<file path="src/rtl/psum_accum.sv">
// Partial-sum accumulator: sums len signed psums into a full-precision dot product,
// then presents it with a shifted, saturated 8-bit view. Optional ReLU via PSUM_RELU_EN.
module psum_accum #(
    parameter int unsigned bw_psum = 20,
    parameter int unsigned cnt_w   = 6,
    parameter int unsigned bw_acc  = 26,
    parameter int unsigned bw_out  = 8,
    parameter int unsigned sh_w    = 5
) (
    input  logic                      clk,
    input  logic                      reset,
    input  logic                      start,
    input  logic [cnt_w-1:0]          len,
    input  logic [sh_w-1:0]           shift,
    input  logic                      in_valid,
    output logic                      in_ready,
    input  logic signed [bw_psum-1:0] psum_in,
    output logic                      out_valid,
    input  logic                      out_ready,
    output logic signed [bw_acc-1:0]  acc_out,
    output logic signed [bw_out-1:0]  q_out,
    output logic                      busy,
    output logic                      err
);

    typedef enum logic [1:0] {IDLE, ACCUM, DONE} state_t;

    localparam logic signed [bw_acc-1:0] Q_MAX = bw_acc'((64'd1 << (bw_out - 1)) - 64'd1);
    localparam logic signed [bw_acc-1:0] Q_MIN = ~Q_MAX;

    state_t                     r_state;
    logic signed [bw_acc-1:0]   r_acc;
    logic [cnt_w-1:0]           r_count;
    logic [cnt_w-1:0]           r_len;
    logic [sh_w-1:0]            r_shift;
    logic                       r_in_ready;
    logic                       r_out_valid;
    logic                       r_busy;
    logic                       r_err;
    logic signed [bw_out-1:0]   r_q;

    logic signed [bw_acc-1:0]   w_psum_ext;
    logic signed [bw_acc-1:0]   w_acc_next;
    logic signed [bw_acc-1:0]   w_shifted;
    logic signed [bw_out-1:0]   w_q;
    logic                       w_beat;
    logic                       w_last;

    assign w_psum_ext = {{(bw_acc - bw_psum){psum_in[bw_psum-1]}}, psum_in};
    assign w_acc_next = r_acc + w_psum_ext;
    assign w_beat     = in_valid && r_in_ready;
    assign w_last     = (r_count == r_len - cnt_w'(1));

    // Quantize the sum that will be final on the beat entering DONE
    always_comb begin
        w_shifted = w_acc_next >>> r_shift;
        if (32'(r_shift) >= bw_acc) begin
            w_shifted = {bw_acc{w_acc_next[bw_acc-1]}};
        end
        w_q = w_shifted[bw_out-1:0];
`ifdef PSUM_RELU_EN
        if (w_shifted < 0) begin
            w_q = '0;
        end else if (w_shifted > Q_MAX) begin
            w_q = Q_MAX[bw_out-1:0];
        end
`else
        if (w_shifted > Q_MAX) begin
            w_q = Q_MAX[bw_out-1:0];
        end else if (w_shifted < Q_MIN) begin
            w_q = Q_MIN[bw_out-1:0];
        end
`endif
    end

    always_ff @(posedge clk) begin
        if (reset) begin
            r_state     <= IDLE;
            r_acc       <= '0;
            r_count     <= '0;
            r_len       <= '0;
            r_shift     <= '0;
            r_in_ready  <= 1'b0;
            r_out_valid <= 1'b0;
            r_busy      <= 1'b0;
            r_err       <= 1'b0;
            r_q         <= '0;
        end else begin
            r_err <= 1'b0;
            case (r_state)
                IDLE: begin
                    if (start) begin
                        if (len != '0) begin
                            r_len      <= len;
                            r_shift    <= shift;
                            r_acc      <= '0;
                            r_count    <= '0;
                            r_in_ready <= 1'b1;
                            r_busy     <= 1'b1;
                            r_state    <= ACCUM;
                        end else begin
                            r_err <= 1'b1;
                        end
                    end
                end
                ACCUM: begin
                    if (w_beat) begin
                        r_acc   <= w_acc_next;
                        r_count <= r_count + cnt_w'(1);
                        if (w_last) begin
                            r_q         <= w_q;
                            r_in_ready  <= 1'b0;
                            r_out_valid <= 1'b1;
                            r_state     <= DONE;
                        end
                    end
                end
                DONE: begin
                    // Start pulses are ignored here, even alongside the handshake
                    if (out_ready) begin
                        r_out_valid <= 1'b0;
                        r_busy      <= 1'b0;
                        r_state     <= IDLE;
                    end
                end
                default: begin
                    r_state <= IDLE;
                end
            endcase
        end
    end

    assign in_ready  = r_in_ready;
    assign out_valid = r_out_valid;
    assign acc_out   = r_acc;
    assign q_out     = r_q;
    assign busy      = r_busy;
    assign err       = r_err;

endmodule

</file>
<file path="config.mk">
export PLATFORM = ihp-sg13g2
export DESIGN_NAME = psum_accum
export DESIGN_NICKNAME = d
export VERILOG_FILES = /design/src/rtl/psum_accum.sv
export SDC_FILE = /design/constraint.sdc
export NUM_CORES = 1
export LEC_CHECK = 0
export ABC_CLOCK_PERIOD_IN_PS = 5550
export BUFFER_PORTS_ARGS = -buffer_cell sg13g2_buf_2
export CAP_MARGIN = 20
export CORE_MARGIN = 25
export CORE_UTILIZATION = 50
export CTS_CLUSTER_DIAMETER = 150
export DETAILED_ROUTE_END_ITERATION = 10
export PLACE_DENSITY = 0.81
export SLEW_MARGIN = 20
export SYNTH_ARGS = -nofsm -noshare
export SYNTH_HDL_FRONTEND = slang
export SYNTH_SLANG_ARGS = --single-unit
</file>
<file path="constraint.sdc">
create_clock -name clk -period 5.55 [get_ports clk]
set_input_delay 1.11 -clock clk [delete_from_list [all_inputs] [get_ports clk]]
set_output_delay 1.11 -clock clk [all_outputs]
set_load 0.03 [all_outputs]
</file>
# Word level (Yosys, flattened, before mapping)
# Index checks and enable logic that the tools add are counted.
# W data, S select, Z words.
[classes] shift=1 reduce_logical=14 n_bitwise=2 addsub=3 eq_ne=8 n_lt_le_gt_ge=3 n_mux=28
[ops] cell="$mux W26" count=4
[ops] cell="$pmux W26 S2" count=1
[ops] cell="$add A26 B20 Y26" count=1
[ops] cell="$gt A26 B8 Y1 const B" count=1
[ops] cell="$lt A26 B8 Y1 const B" count=1
[ops] cell="$sshr A26 B5 Y26" count=1
[ops] cell="$mux W6" count=3
[ops] cell="$mux W8" count=2
[ops] cell="$pmux W6 S2" count=1
[ops] cell="$reduce_and A4 Y1" count=3
[ops] cell="$mux W2" count=5
[ops] cell="$ne A2 B2 Y1 const B" count=5
[ops] cell="$reduce_and A5 Y1" count=2
[ops] cell="$mux W1" count=8
[ops] cell="$add A6 B1 Y6 const B" count=1
[ops] cell="$eq A6 B6 Y1" count=1
[ops] cell="$pmux W1 S2" count=3
[ops] cell="$pmux W2 S3" count=1
[ops] cell="$reduce_and A3 Y1" count=2
[ops] cell="$reduce_bool A2 Y1" count=3
[ops] cell="$reduce_bool A6 Y1" count=1
[ops] cell="$sub A6 B1 Y6 const B" count=1
[ops] cell="$ge A5 B5 Y1 const B" count=1
[ops] cell="$reduce_or A3 Y1" count=1
[ops] cell="5 further kinds" count=6
[word_totals] wordCells=69 input_bits=36 regBits=57 out_inout_bits=38

# Depth between registers and ports, before layout
# Gate-level depths: netlist (run 1).
[depth] word_depth=6 ltp_mapped=21 ltp_nobuf=14

# Worst setup path after synthesis (run 1)
# Ideal clock, no wire load.
[synth_path] path_kind="in2reg" start="input port psum_in[5]" end="register r_q[0], in the netlist q_out[0]" path_slack_ns=1.989 required_time_ns=5.412 path_stages=20 t_arrival_ns=3.423 setup_ns=0.138 n_path_buf=6 cell_sequence="buf_8 -> and2_1 -> buf_8 -> a221oi_1 -> a21o_2 -> buf_8 -> a221oi_1 -> buf_4 -> o21ai_1 -> a221oi_1 -> xnor2_1 -> buf_4 -> or4_1 -> and3_2 -> a221oi_1 -> and4_1 -> and3_1 -> a22oi_1 -> buf_4 -> a221oi_1"
[synth_between] elab_chain_cells=6 word_cells_on_any_way=7 cone_classes="1 x add/sub; 2 x order compare; 1 x shift; 3 x mux"
[synth_rtl] item="from (decl)" line="17" text="input logic signed [bw_psum-1:0] psum_in,"
[synth_rtl] item="$add A26 B20 Y26 *" line="50" text="assign w_acc_next = r_acc + w_psum_ext;"
[synth_rtl] item="$sshr A26 B5 Y26" line="56" text="w_shifted = w_acc_next >>> r_shift;"
[synth_rtl] item="$mux W26 *" line="57" text="if (32'(r_shift) >= bw_acc) begin"
[synth_rtl] item="$lt A26 B8 Y1" line="70" text="end else if (w_shifted < Q_MIN) begin"
[synth_rtl] item="$mux W8" line="70"
[synth_rtl] item="$mux W8 *" line="68" text="if (w_shifted > Q_MAX) begin"
[synth_rtl] item="to (signal assigned)" line="111" text="r_q <= w_q;"
[synth_rtl] item="to (decl)" line="40" text="logic signed [bw_out-1:0] r_q;"
# Mark *: on every way between the ends. The rest lies on a longest branch, timed or not.
# A chain may end at the register's enable or synchronous reset.

# Worst setup path in the final report (run 1)
[layout_path] start="input port psum_in[2]" end="register r_q[1], in the netlist q_out[1]"
# The elaborated chain is that of the path after synthesis.

==> results.toml, run 1 <==
[routing]
drt-metal2-wl_mm = 15.78
wl_metal4_mm = 2.628
wl_metal3_mm = 13.09
wl_per_cell_um = 27.09
drt_first_pass_iters = 5
post_drt_via_cell_ratio = 6.945
final_antenna_net_count = 0
detailroute.via_count = 8098
remaining_drc_errors = 0
wl_mm = 31.58
drtIter0Drc = 582

[placement]
port_buffers = 73
dpl.hpwl_mm = 25.11
place_congestion = 0.5338

[worst_setup_path]
path_common_cell = "a221oi_1"
cp_max_fo = 8
cp.arrival_ns = 4.47
r2r-start = "acc_out[1]$_SDFFE_PP0P_"
slowest_stage = "a221oi_1"
end_kind = "flop"
critical_path.startpoint = "psum_in[2]"
path_class = "input pin to flop"
slowest_delay_ns = 0.43
crit_buf_inv = 2
critPathRequiredTime_ns = 5.70
ff2ff_setup_slack_ns = 1.89
cp_cell_sequence = "buf_2 -> buf_1 -> nand2_1 -> a221oi_1 -> nor3_2 -> a221oi_1 -> o21ai_1 -> a221oi_1 -> xnor2_1 -> nor2_1 -> a221oi_1 -> nand4_1 -> o21ai_1 -> nand4_1 -> a22oi_1 -> a221oi_1"
critical_path.top_delay_family = "compound AO/OA/AOI/OAI gates"
startpoint_type = "input pin"

[yosys]
yosys.area_share.simple_pct = 33.02
ys_seq_area_share_pct = 21.76
synthMuxAreaShare_pct = 6.067
synth_area_leaders = "dfrbpq_1 (22%), nand2_1 (6.6%), nor2_1 (6.3%), a21oi_1 (5.8%), o21ai_1 (5.8%)"
synth_comb_area_leader = "simple AND/OR/NAND/NOR gates"
yosysWarningCount = 1
synth_xor_area_share_pct = 7.241
yosys.area.top_type_share_pct = 21.76
ys_types = 40
yosysTopAreaCell = "dfrbpq_1"
avgSynthCellArea_um2 = 12.20
synth_compound_area_share_pct = 22.04
ys_seq_elements = 57
synth_area_um2 = 12830
synth_flop_cell = "dfrbpq_1"
syn-instance-count = 1052

[die]
tap_cells = 0
row_count = 41
start_util_pct = 51.95
die_area_um2 = 44180
die_y_um = 210.2
ioPinCount = 74
die_w_um = 210.2
core_um2 = 24700

[hold_path]
hp-start = "q_out[7]$_SDFFE_PP0P_"
hold_class = "flop to flop"

[timing]
max_slew_margin_pct = 75.13
fin_crit_sh_pct = 78.00
setup_viol = 0
tns_ns = 0
period_minus_slack_ns = 4.329
clock_skew_ns = 0.01055
drv_fanout = 1
timing.fmax_ghz = 0.2310
worst_slew_pin_slew_ns = 0.6236
grt_setup_unrepaired = "no"
finalHoldViolCount = 0
slew_viol_final = 0

[finish]
layout-drive-gt1-share_pct = 8.919
finalNetCount = 1197
layout_common_cells = "nand2_1 (116), nor2_1 (112), a21oi_1 (82), o21ai_1 (82), buf_2 (73)"
area_growth_pct = 10.46
mostFrequentLayoutCell = "nand2_1"
n_antenna_cell = 0
final_util_pct = 57.39

[global_route]
grt_pass1_vias = 7782
grt_max_degree = 17
antenna_found_initial = 0
grt_pass1_wl_mm = 50.05
grt_overflow = 0
track_usage_pct = 9.401

[power]
p_leak_nw = 719.0
ir_drop_mv = 3.442
powerDensity_nw_per_um2 = 104.1
total_power_mw = 1.475

[clock_network]
holdBufCountCts = 0
clk_latency_ns = 0.30
numCtsBuffers = 17
cts.sinks = 57
clock-root-buffer = "buf_8"
cts_resized = 0
clockBufferDepth = 2
postCtsSetupBuffers = 0
clk_pin_slew_worst_paths_ns = 0.03
h-tree-depth = 4
cts_tree = "built"

[run_status]
violations = "fanout limit"
status = "finished with violations"

[run]
max_cap_viol_count = 0
[Yosys cell counts (19+ instances only)]
master    instances
a21oi_1          82
a221oi_1         46
a22oi_1          38
and2_1           34
buf_1            77
dfrbpq_1         57
inv_1            41
mux2_1           24
nand2_1         116
nand2b_1         19
nand3_1          44
nand4_1          22
nor2_1          112
nor3_1           28
nor4_1           20
o21ai_1          82
or2_1            21
xnor2_1          42
xor2_1           22
[stage by stage]
step                      cells  hold slack [ns]  instance area, µm²  worst slack, ns
final                      1166           0.2944               14170            1.221
after global routing       1166           0.3225               14170           0.9571
after CTS                  1166           0.3012               14170            1.349
after detailed placement   1142           0.2926               13390            1.059
after global placement     1142           0.2901               13390            1.244
after floorplan            1108           0.2626               13240            1.989
[power by group]
group / total, mW / switching, mW / internal [mW]
Sequential: 0.575 / 0.00682 / 0.568
Clock: 0.611 / 0.176 / 0.435
Combinational: 0.289 / 0.182 / 0.107
Total: 1.47 / 0.365 / 1.11
[final timing paths]
| kind | end | cells after the start |
|---|---|---|
| max | q_out[1]$_SDFFE_PP0P_ | 16 |
| min | q_out[7]$_SDFFE_PP0P_ | 2 |
| max reg2reg | q_out[1]$_SDFFE_PP0P_ | 14 |
| min reg2reg | q_out[7]$_SDFFE_PP0P_ | 2 |
[logic make-up after synthesis]
group,after synthesis
simple gates,477
compound gates,268
buf+inv,152
xor+xnor,64
other cells,1
flops,57
mux,33
[layout make-up]
class                   count  area, µm²
clock buffers              17      749.3
inverters                  41      223.2
fillers                  1449      10520
multi-input cells         842       8773
tie cells                  57      413.7
clock inverters             7      38.10
flip-flops and latches     57       2792
repair buffers            145       1185
[sequential cells by signal, indices dropped and copies added, names as in the netlist]
register and cells:
busy 1, r_state 2, q_out 8, out_valid 1
r_count 6, in_ready 1, r_len 6, err 1
r_shift 5, acc_out 26
[per-layer routing]
layer,track usage [%],part of all wire (%),up-vias
Metal5,0,0.26,-
Metal4,0.7627,8.3,16
Metal3,13.99,41,452
Metal2,24.00,50,3704
Metal1,-,-,3926
[tightest hold or removal path, cell delays in order, from the launching register on]
cell and delay [ns]:
dfrbpq_1 0.17, nand2_1 0.03, a21oi_1 0.05
Note: power is estimated with default switching activity, not from simulation.
==> run 2, diff against run 1 <==
--- a/config.mk
+++ b/config.mk
@@ -5,14 +5,15 @@
 export SDC_FILE = /design/constraint.sdc
 export NUM_CORES = 1
 export LEC_CHECK = 0
-export ABC_CLOCK_PERIOD_IN_PS = 5550
+export ABC_AREA = 1
+export ABC_CLOCK_PERIOD_IN_PS = 4300
 export BUFFER_PORTS_ARGS = -buffer_cell sg13g2_buf_2
 export CAP_MARGIN = 20
 export CORE_MARGIN = 25
 export CORE_UTILIZATION = 50
 export CTS_CLUSTER_DIAMETER = 150
 export DETAILED_ROUTE_END_ITERATION = 10
-export PLACE_DENSITY = 0.81
+export PLACE_DENSITY = 0.82
 export SLEW_MARGIN = 20
 export SYNTH_ARGS = -nofsm -noshare
 export SYNTH_HDL_FRONTEND = slang
==> constraint.sdc (replaced) <==
create_clock -name clk -period 4.3 [get_ports clk]
set_input_delay 0.86 -clock clk [delete_from_list [all_inputs] [get_ports clk]]
set_output_delay 0.86 -clock clk [all_outputs]
set_load 0.03 [all_outputs]
==> results.toml, run 2 <==
[yosys]
yosysMostFrequentCell = "nand2_1"
avgSynthCellArea_um2 = 11.86
synth_common_cells = "nand2_1 (166), a21oi_1 (83), nand2_2 (77), nor2_1 (73), inv_1 (68)"
ys_seq_elements = 57
ys_seq_area_share_pct = 28.82
synth_comb_area_leader = "simple AND/OR/NAND/NOR gates"
yosys.area_share.simple_pct = 38.97
synthMuxAreaShare_pct = 0.9551
yosys.area.top_type_share_pct = 28.82
synth_flop_cell = "dfrbpq_1"
syn-instance-count = 817
synth_compound_area_share_pct = 15.71
ys_types = 34
synth_xor_area_share_pct = 5.693
yosysTopAreaCell = "dfrbpq_1"
synth_area_um2 = 9689
synth_area_leaders = "dfrbpq_1 (29%), nand2_1 (12%), nand2_2 (8.7%), a21oi_1 (7.8%), nand3_1 (6.3%)"
yosysWarningCount = 1

[clock_network]
postCtsSetupBuffers = 0
clock-root-buffer = "buf_8"
holdBufCountCts = 0
clk_latency_ns = 0.30
cts.sinks = 57
numCtsBuffers = 17
cts_resized = 0
cts_tree = "built"
clk_pin_slew_worst_paths_ns = 0.03
h-tree-depth = 4
clockBufferDepth = 2

[finish]
layout-drive-gt1-share_pct = 20.33
final_util_pct = 60.27
finalNetCount = 1010
final_cells = 979
n_antenna_cell = 0
layout_common_cells = "nand2_1 (166), a21oi_1 (83), nand2_2 (77)"
largest_reg_flops = 26
area_growth_pct = 17.43
mostFrequentLayoutCell = "nand2_1"

[global_route]
antenna_found_initial = 0
grt_max_degree = 17
grt_overflow = 0
grt_pass1_vias = 5372
track_usage_pct = 7.294
grt_pass1_wl_mm = 31.29

[routing]
wl_metal4_um = 498
drtIter0Drc = 198
drt_first_pass_iters = 4
remaining_drc_errors = 0
wl_mm = 19.00
drt-metal2-wl_mm = 10.43
wl_per_cell_um = 19.40
detailroute.via_count = 5326
post_drt_via_cell_ratio = 5.440
wl_metal3_mm = 8.065
top_layer = "Metal4"
final_antenna_net_count = 0

[worst_setup_path]
critPathRequiredTime_ns = 4.46
crit_buf_inv = 3
end_kind = "flop"
slowest_delay_ns = 0.18
startpoint_type = "input pin"
cp_max_fo = 7
slowest_stage = "o21ai_1"
critical_path.top_delay_family = "simple AND/OR/NAND/NOR gates"
cp.arrival_ns = 3.75
path_class = "input pin to flop"
path_common_cell = "nand2_2"

[power]
powerDensity_nw_per_um2 = 164.1
ir_drop_mv = 16.41
p_leak_nw = 522.5

[timing]
tns_ns = 0
setup_viol = 0
clock_skew_ns = 0.01367
whs_ns = 0.2969
grt_setup_unrepaired = "no"
worst_slew_pin_slew_ns = 0.2610
timing.fmax_ghz = 0.2787
finalHoldViolCount = 0
drv_fanout = 1
fin_crit_sh_pct = 83.45
finalWorstSetupSlack_ns = 0.7115
slew_viol_final = 0
period_minus_slack_ns = 3.588
max_slew_margin_pct = 89.59

[placement]
dpl.hpwl_mm = 15.48
dp.cells = 955
port_buffers = 73
place_congestion = 0.5136
pre_cts_ws_ns = 0.4785

[die]
row_count = 36
ioPinCount = 74
die_y_um = 189.2
tap_cells = 0
core_um2 = 18880
start_util_pct = 51.33
die_area_um2 = 35800
die_w_um = 189.2

[run]
max_cap_viol_count = 0

[hold_path]
hold_class = "flop to flop"

[run_status]
violations = "fanout limit"
status = "finished with violations"
[run 2: changes by cell type after synthesis, sizes merged, moves of 29 or more]
cell    previous run  this run
nor2             113        82
and2              35         6
inv               41        75
o21ai             82        48
nand2            118       243
buf              111        40
a221oi            46         3
[run 2: area by class of cell]
type,instances,area (µm²)
fillers,1103,7499
multi-input cells,644,5942
flip-flops and latches,57,2792
repair buffers,122,1018
clock buffers,17,749.3
inverters,75,424.6
tie cells,57,413.7
clock inverters,7,38.10
[run 2: metrics by stage]
stage	power, mW	cell area (µm²)
6_report	1.867	11380
2_1_floorplan	1.032	10100
4_1_cts	1.880	11380
3_3_place_gp	1.091	10590
3_5_place_dp	1.095	10590
5_1_grt	1.949	11380
[run 2: worst paths after layout]
path	startpoint	end	slack [ns]	cells past startpoint
worst max-delay path	psum_in[0]	q_out[6]$_SDFFE_PP0P_	0.71	41
worst min-delay path	r_len[5]$_SDFFE_PP0P_	r_len[5]$_SDFFE_PP0P_	0.30	2
worst min register to register	r_len[5]$_SDFFE_PP0P_	r_len[5]$_SDFFE_PP0P_	0.30	2
worst max register to register	acc_out[0]$_SDFFE_PP0P_	q_out[6]$_SDFFE_PP0P_	1.11	40
[run 2: kinds of logic after synthesis]
kind of cell    count (synthesis)
flops                          57
simple gates                  444
compound gates                157
xor+xnor                       38
mux                             5
other cells                     1
buf+inv                       115
[run 2: worst min-delay path, delay by kind of cell (launching register included)]
family | cells | cell delay [ns]
DFF | 1 | 0.18
buffers and inverters | 1 | 0.04
AOI/OAI and AO/OA | 1 | 0.05
[run 2: where the power goes]
| group | total [mW] | internal (mW) | switching (mW) |
|---|---|---|---|
| sequential | 0.749 | 0.738 | 0.0106 |
| combinational | 0.345 | 0.127 | 0.218 |
| clock | 0.774 | 0.560 | 0.213 |
| total | 1.87 | 1.43 | 0.442 |
[run 2: layer usage]
metal,GRT usage [%],up-vias
Metal3,11.47,99
Metal5,0,-
Metal4,0.06186,0
Metal2,18.42,2297
Metal1,-,2930
==> run 3, diff against run 2 <==
--- a/config.mk
+++ b/config.mk
@@ -6,14 +6,14 @@
 export NUM_CORES = 1
 export LEC_CHECK = 0
 export ABC_AREA = 1
-export ABC_CLOCK_PERIOD_IN_PS = 4300
+export ABC_CLOCK_PERIOD_IN_PS = 2900
 export BUFFER_PORTS_ARGS = -buffer_cell sg13g2_buf_2
 export CAP_MARGIN = 20
 export CORE_MARGIN = 25
 export CORE_UTILIZATION = 50
 export CTS_CLUSTER_DIAMETER = 150
 export DETAILED_ROUTE_END_ITERATION = 10
-export PLACE_DENSITY = 0.82
+export PLACE_DENSITY = 0.85
 export SLEW_MARGIN = 20
 export SYNTH_ARGS = -nofsm -noshare
 export SYNTH_HDL_FRONTEND = slang
==> constraint.sdc (replaced) <==
create_clock -name clk -period 2.9 [get_ports clk]
set_input_delay 0.58 -clock clk [delete_from_list [all_inputs] [get_ports clk]]
set_output_delay 0.58 -clock clk [all_outputs]
set_load 0.03 [all_outputs]
==> results.toml, run 3 (synthesized netlist as in run 2, its figures left out) <==
[finish]
layout-drive-gt1-share_pct = 20.03
fillers = 900
largest_reg_flops = 26
layout_common_cells = "buf_1 (274), nand2_1 (152), nand2_2 (91)"
n_antenna_cell = 0
finalNetCount = 1239
final_cells = 1208
finalInstanceArea_um2 = 13260
mostFrequentLayoutCell = "buf_1"
area_growth_pct = 36.85

[worst_setup_path]
path_common_cell = "nand2_2"
critical_path.top_delay_family = "simple AND/OR/NAND/NOR gates"
r2r-start = "acc_out[1]$_SDFFE_PP0P_"
startpoint_type = "input pin"
slowest_stage = "nand3_1"
cp_max_fo = 7
crit_buf_inv = 6
slowest_delay_ns = 0.15
critPathRequiredTime_ns = 3.06
path_class = "input pin to flop"
r2r_cells = 43
reg2reg_to = "q_out[5]$_SDFFE_PP0P_"
ff2ff_setup_slack_ns = -0.46
cp.arrival_ns = 3.60
end_kind = "flop"

[global_route]
grt_pass1_wl_mm = 40.44
grt_overflow = 0
grt_pass1_vias = 6355
track_usage_pct = 9.757
grt_max_degree = 17
antenna_found_initial = 0

[clock_network]
clk_latency_ns = 0.29
cts.sinks = 57
clk_pin_slew_worst_paths_ns = 0.03
clockBufferDepth = 2
clock-root-buffer = "buf_8"
numCtsBuffers = 17
h-tree-depth = 4
cts_tree = "built"
holdBufCountCts = 0

[hold_path]
min_path_cells = 2
hold_class = "flop to flop"
whs_endpoint = "r_len[5]$_SDFFE_PP0P_"
hp-start = "r_len[5]$_SDFFE_PP0P_"

[die]
ioPinCount = 74
die_area_um2 = 35800
core_um2 = 18880
die_w_um = 189.2
row_count = 36
start_util_pct = 51.33
die_y_um = 189.2
tap_cells = 0

[routing]
remaining_drc_errors = 0
post_drt_via_cell_ratio = 5.608
wl_per_cell_um = 21.39
drt_first_pass_iters = 5
detailroute.via_count = 6774
final_antenna_net_count = 0
drtIter0Drc = 574
wl_mm = 25.84

[power]
total_power_mw = 2.919
ir_drop_mv = 8.148
powerDensity_nw_per_um2 = 220.2
p_leak_nw = 442.3

[timing]
max_slew_margin_pct = 89.46
grt_setup_unrepaired = "yes"
tns_ns = -3.945
setup_viol = 8
period_minus_slack_ns = 3.437
timing.fmax_ghz = 0.2910
worst_slew_pin_slew_ns = 0.2644
slew_viol_final = 0
clock_skew_ns = 0.007357
finalHoldViolCount = 0
whs_ns = 0.2992
fin_crit_sh_pct = 118.5
drv_fanout = 1
finalWorstSetupSlack_ns = -0.5368

[placement]
dp.cells = 1033
place_area_um2 = 11160
port_buffers = 73
dpl.hpwl_mm = 15.84
place_congestion = 0.5122

[run]
max_cap_viol_count = 0

[run_status]
status = "finished with violations"
violations = "fanout limit, setup timing"
run 3: layer usage:
metal | part of all wire, % | GRT usage, % | routed length [µm] | vias up
Metal1 | - | - | - | 3391
Metal2 | 52 | 26.51 | 13350 | 2937
Metal3 | 35 | 11.99 | 9110 | 436
Metal4 | 13 | 2.524 | 3337 | 10
Metal5 | 0.18 | 0 | 47 | -
run 3: how the worst max path moves through the flow:
stage | end | slack (ns) | from | cells after the start
3_5_place_dp | q_out[0]$_SDFFE_PP0P_ | -0.54 | psum_in[0] | 38
3_3_place_gp | q_out[6]$_SDFFE_PP0P_ | -0.49 | psum_in[0] | 38
5_1_grt | q_out[1]$_SDFFE_PP0P_ | -0.70 | psum_in[0] | 41
2_1_floorplan | q_out[0]$_SDFFE_PP0P_ | -0.18 | psum_in[0] | 38
6_report | q_out[5]$_SDFFE_PP0P_ | -0.54 | psum_in[0] | 44
4_1_cts | q_out[0]$_SDFFE_PP0P_ | -0.18 | psum_in[0] | 38
run 3: area by class of cell:
class                           instances  area [µm²]  area share (%)
Clock buffer                           17       749.3           5.651
Clock inverter                          7       38.10          0.2874
Inverter                               75       428.2           3.229
Multi-Input combinational cell        644        6100           46.00
Sequential cell                        57        2792           21.06
Tie cell                               57       413.7           3.120
Timing Repair Buffer                  351        2738           20.65
run 3: what timing repair did:
| item | CTS | global route |
|---|---|---|
| cloned | 0 | 0 |
| pin swaps | 7 | 28 |
| setup endpoints to repair | 7 | 11 |
| resized for setup | 19 | 24 |
| setup buffers | 153 | 19 |
run 3: worst min-delay path, stage by stage, from the launching register on:
cell and delay [ns]:
dfrbpq_1 0.18, inv_1 0.04, a21oi_1 0.05
run 3: per-stage QoR:
stage | utilization (%) | setup slack (ns)
after global routing | 70.24 | -0.6994
final | 70.24 | -0.5368
after global placement | 59.11 | -0.4902
after floorplan | - | -0.1772
after detailed placement | 59.11 | -0.5404
after CTS | 69.71 | -0.1814
run 3: report_power, final:
part           switching, mW  internal, mW
combinational          0.393         0.253
sequential            0.0182          1.09
clock                  0.330         0.831
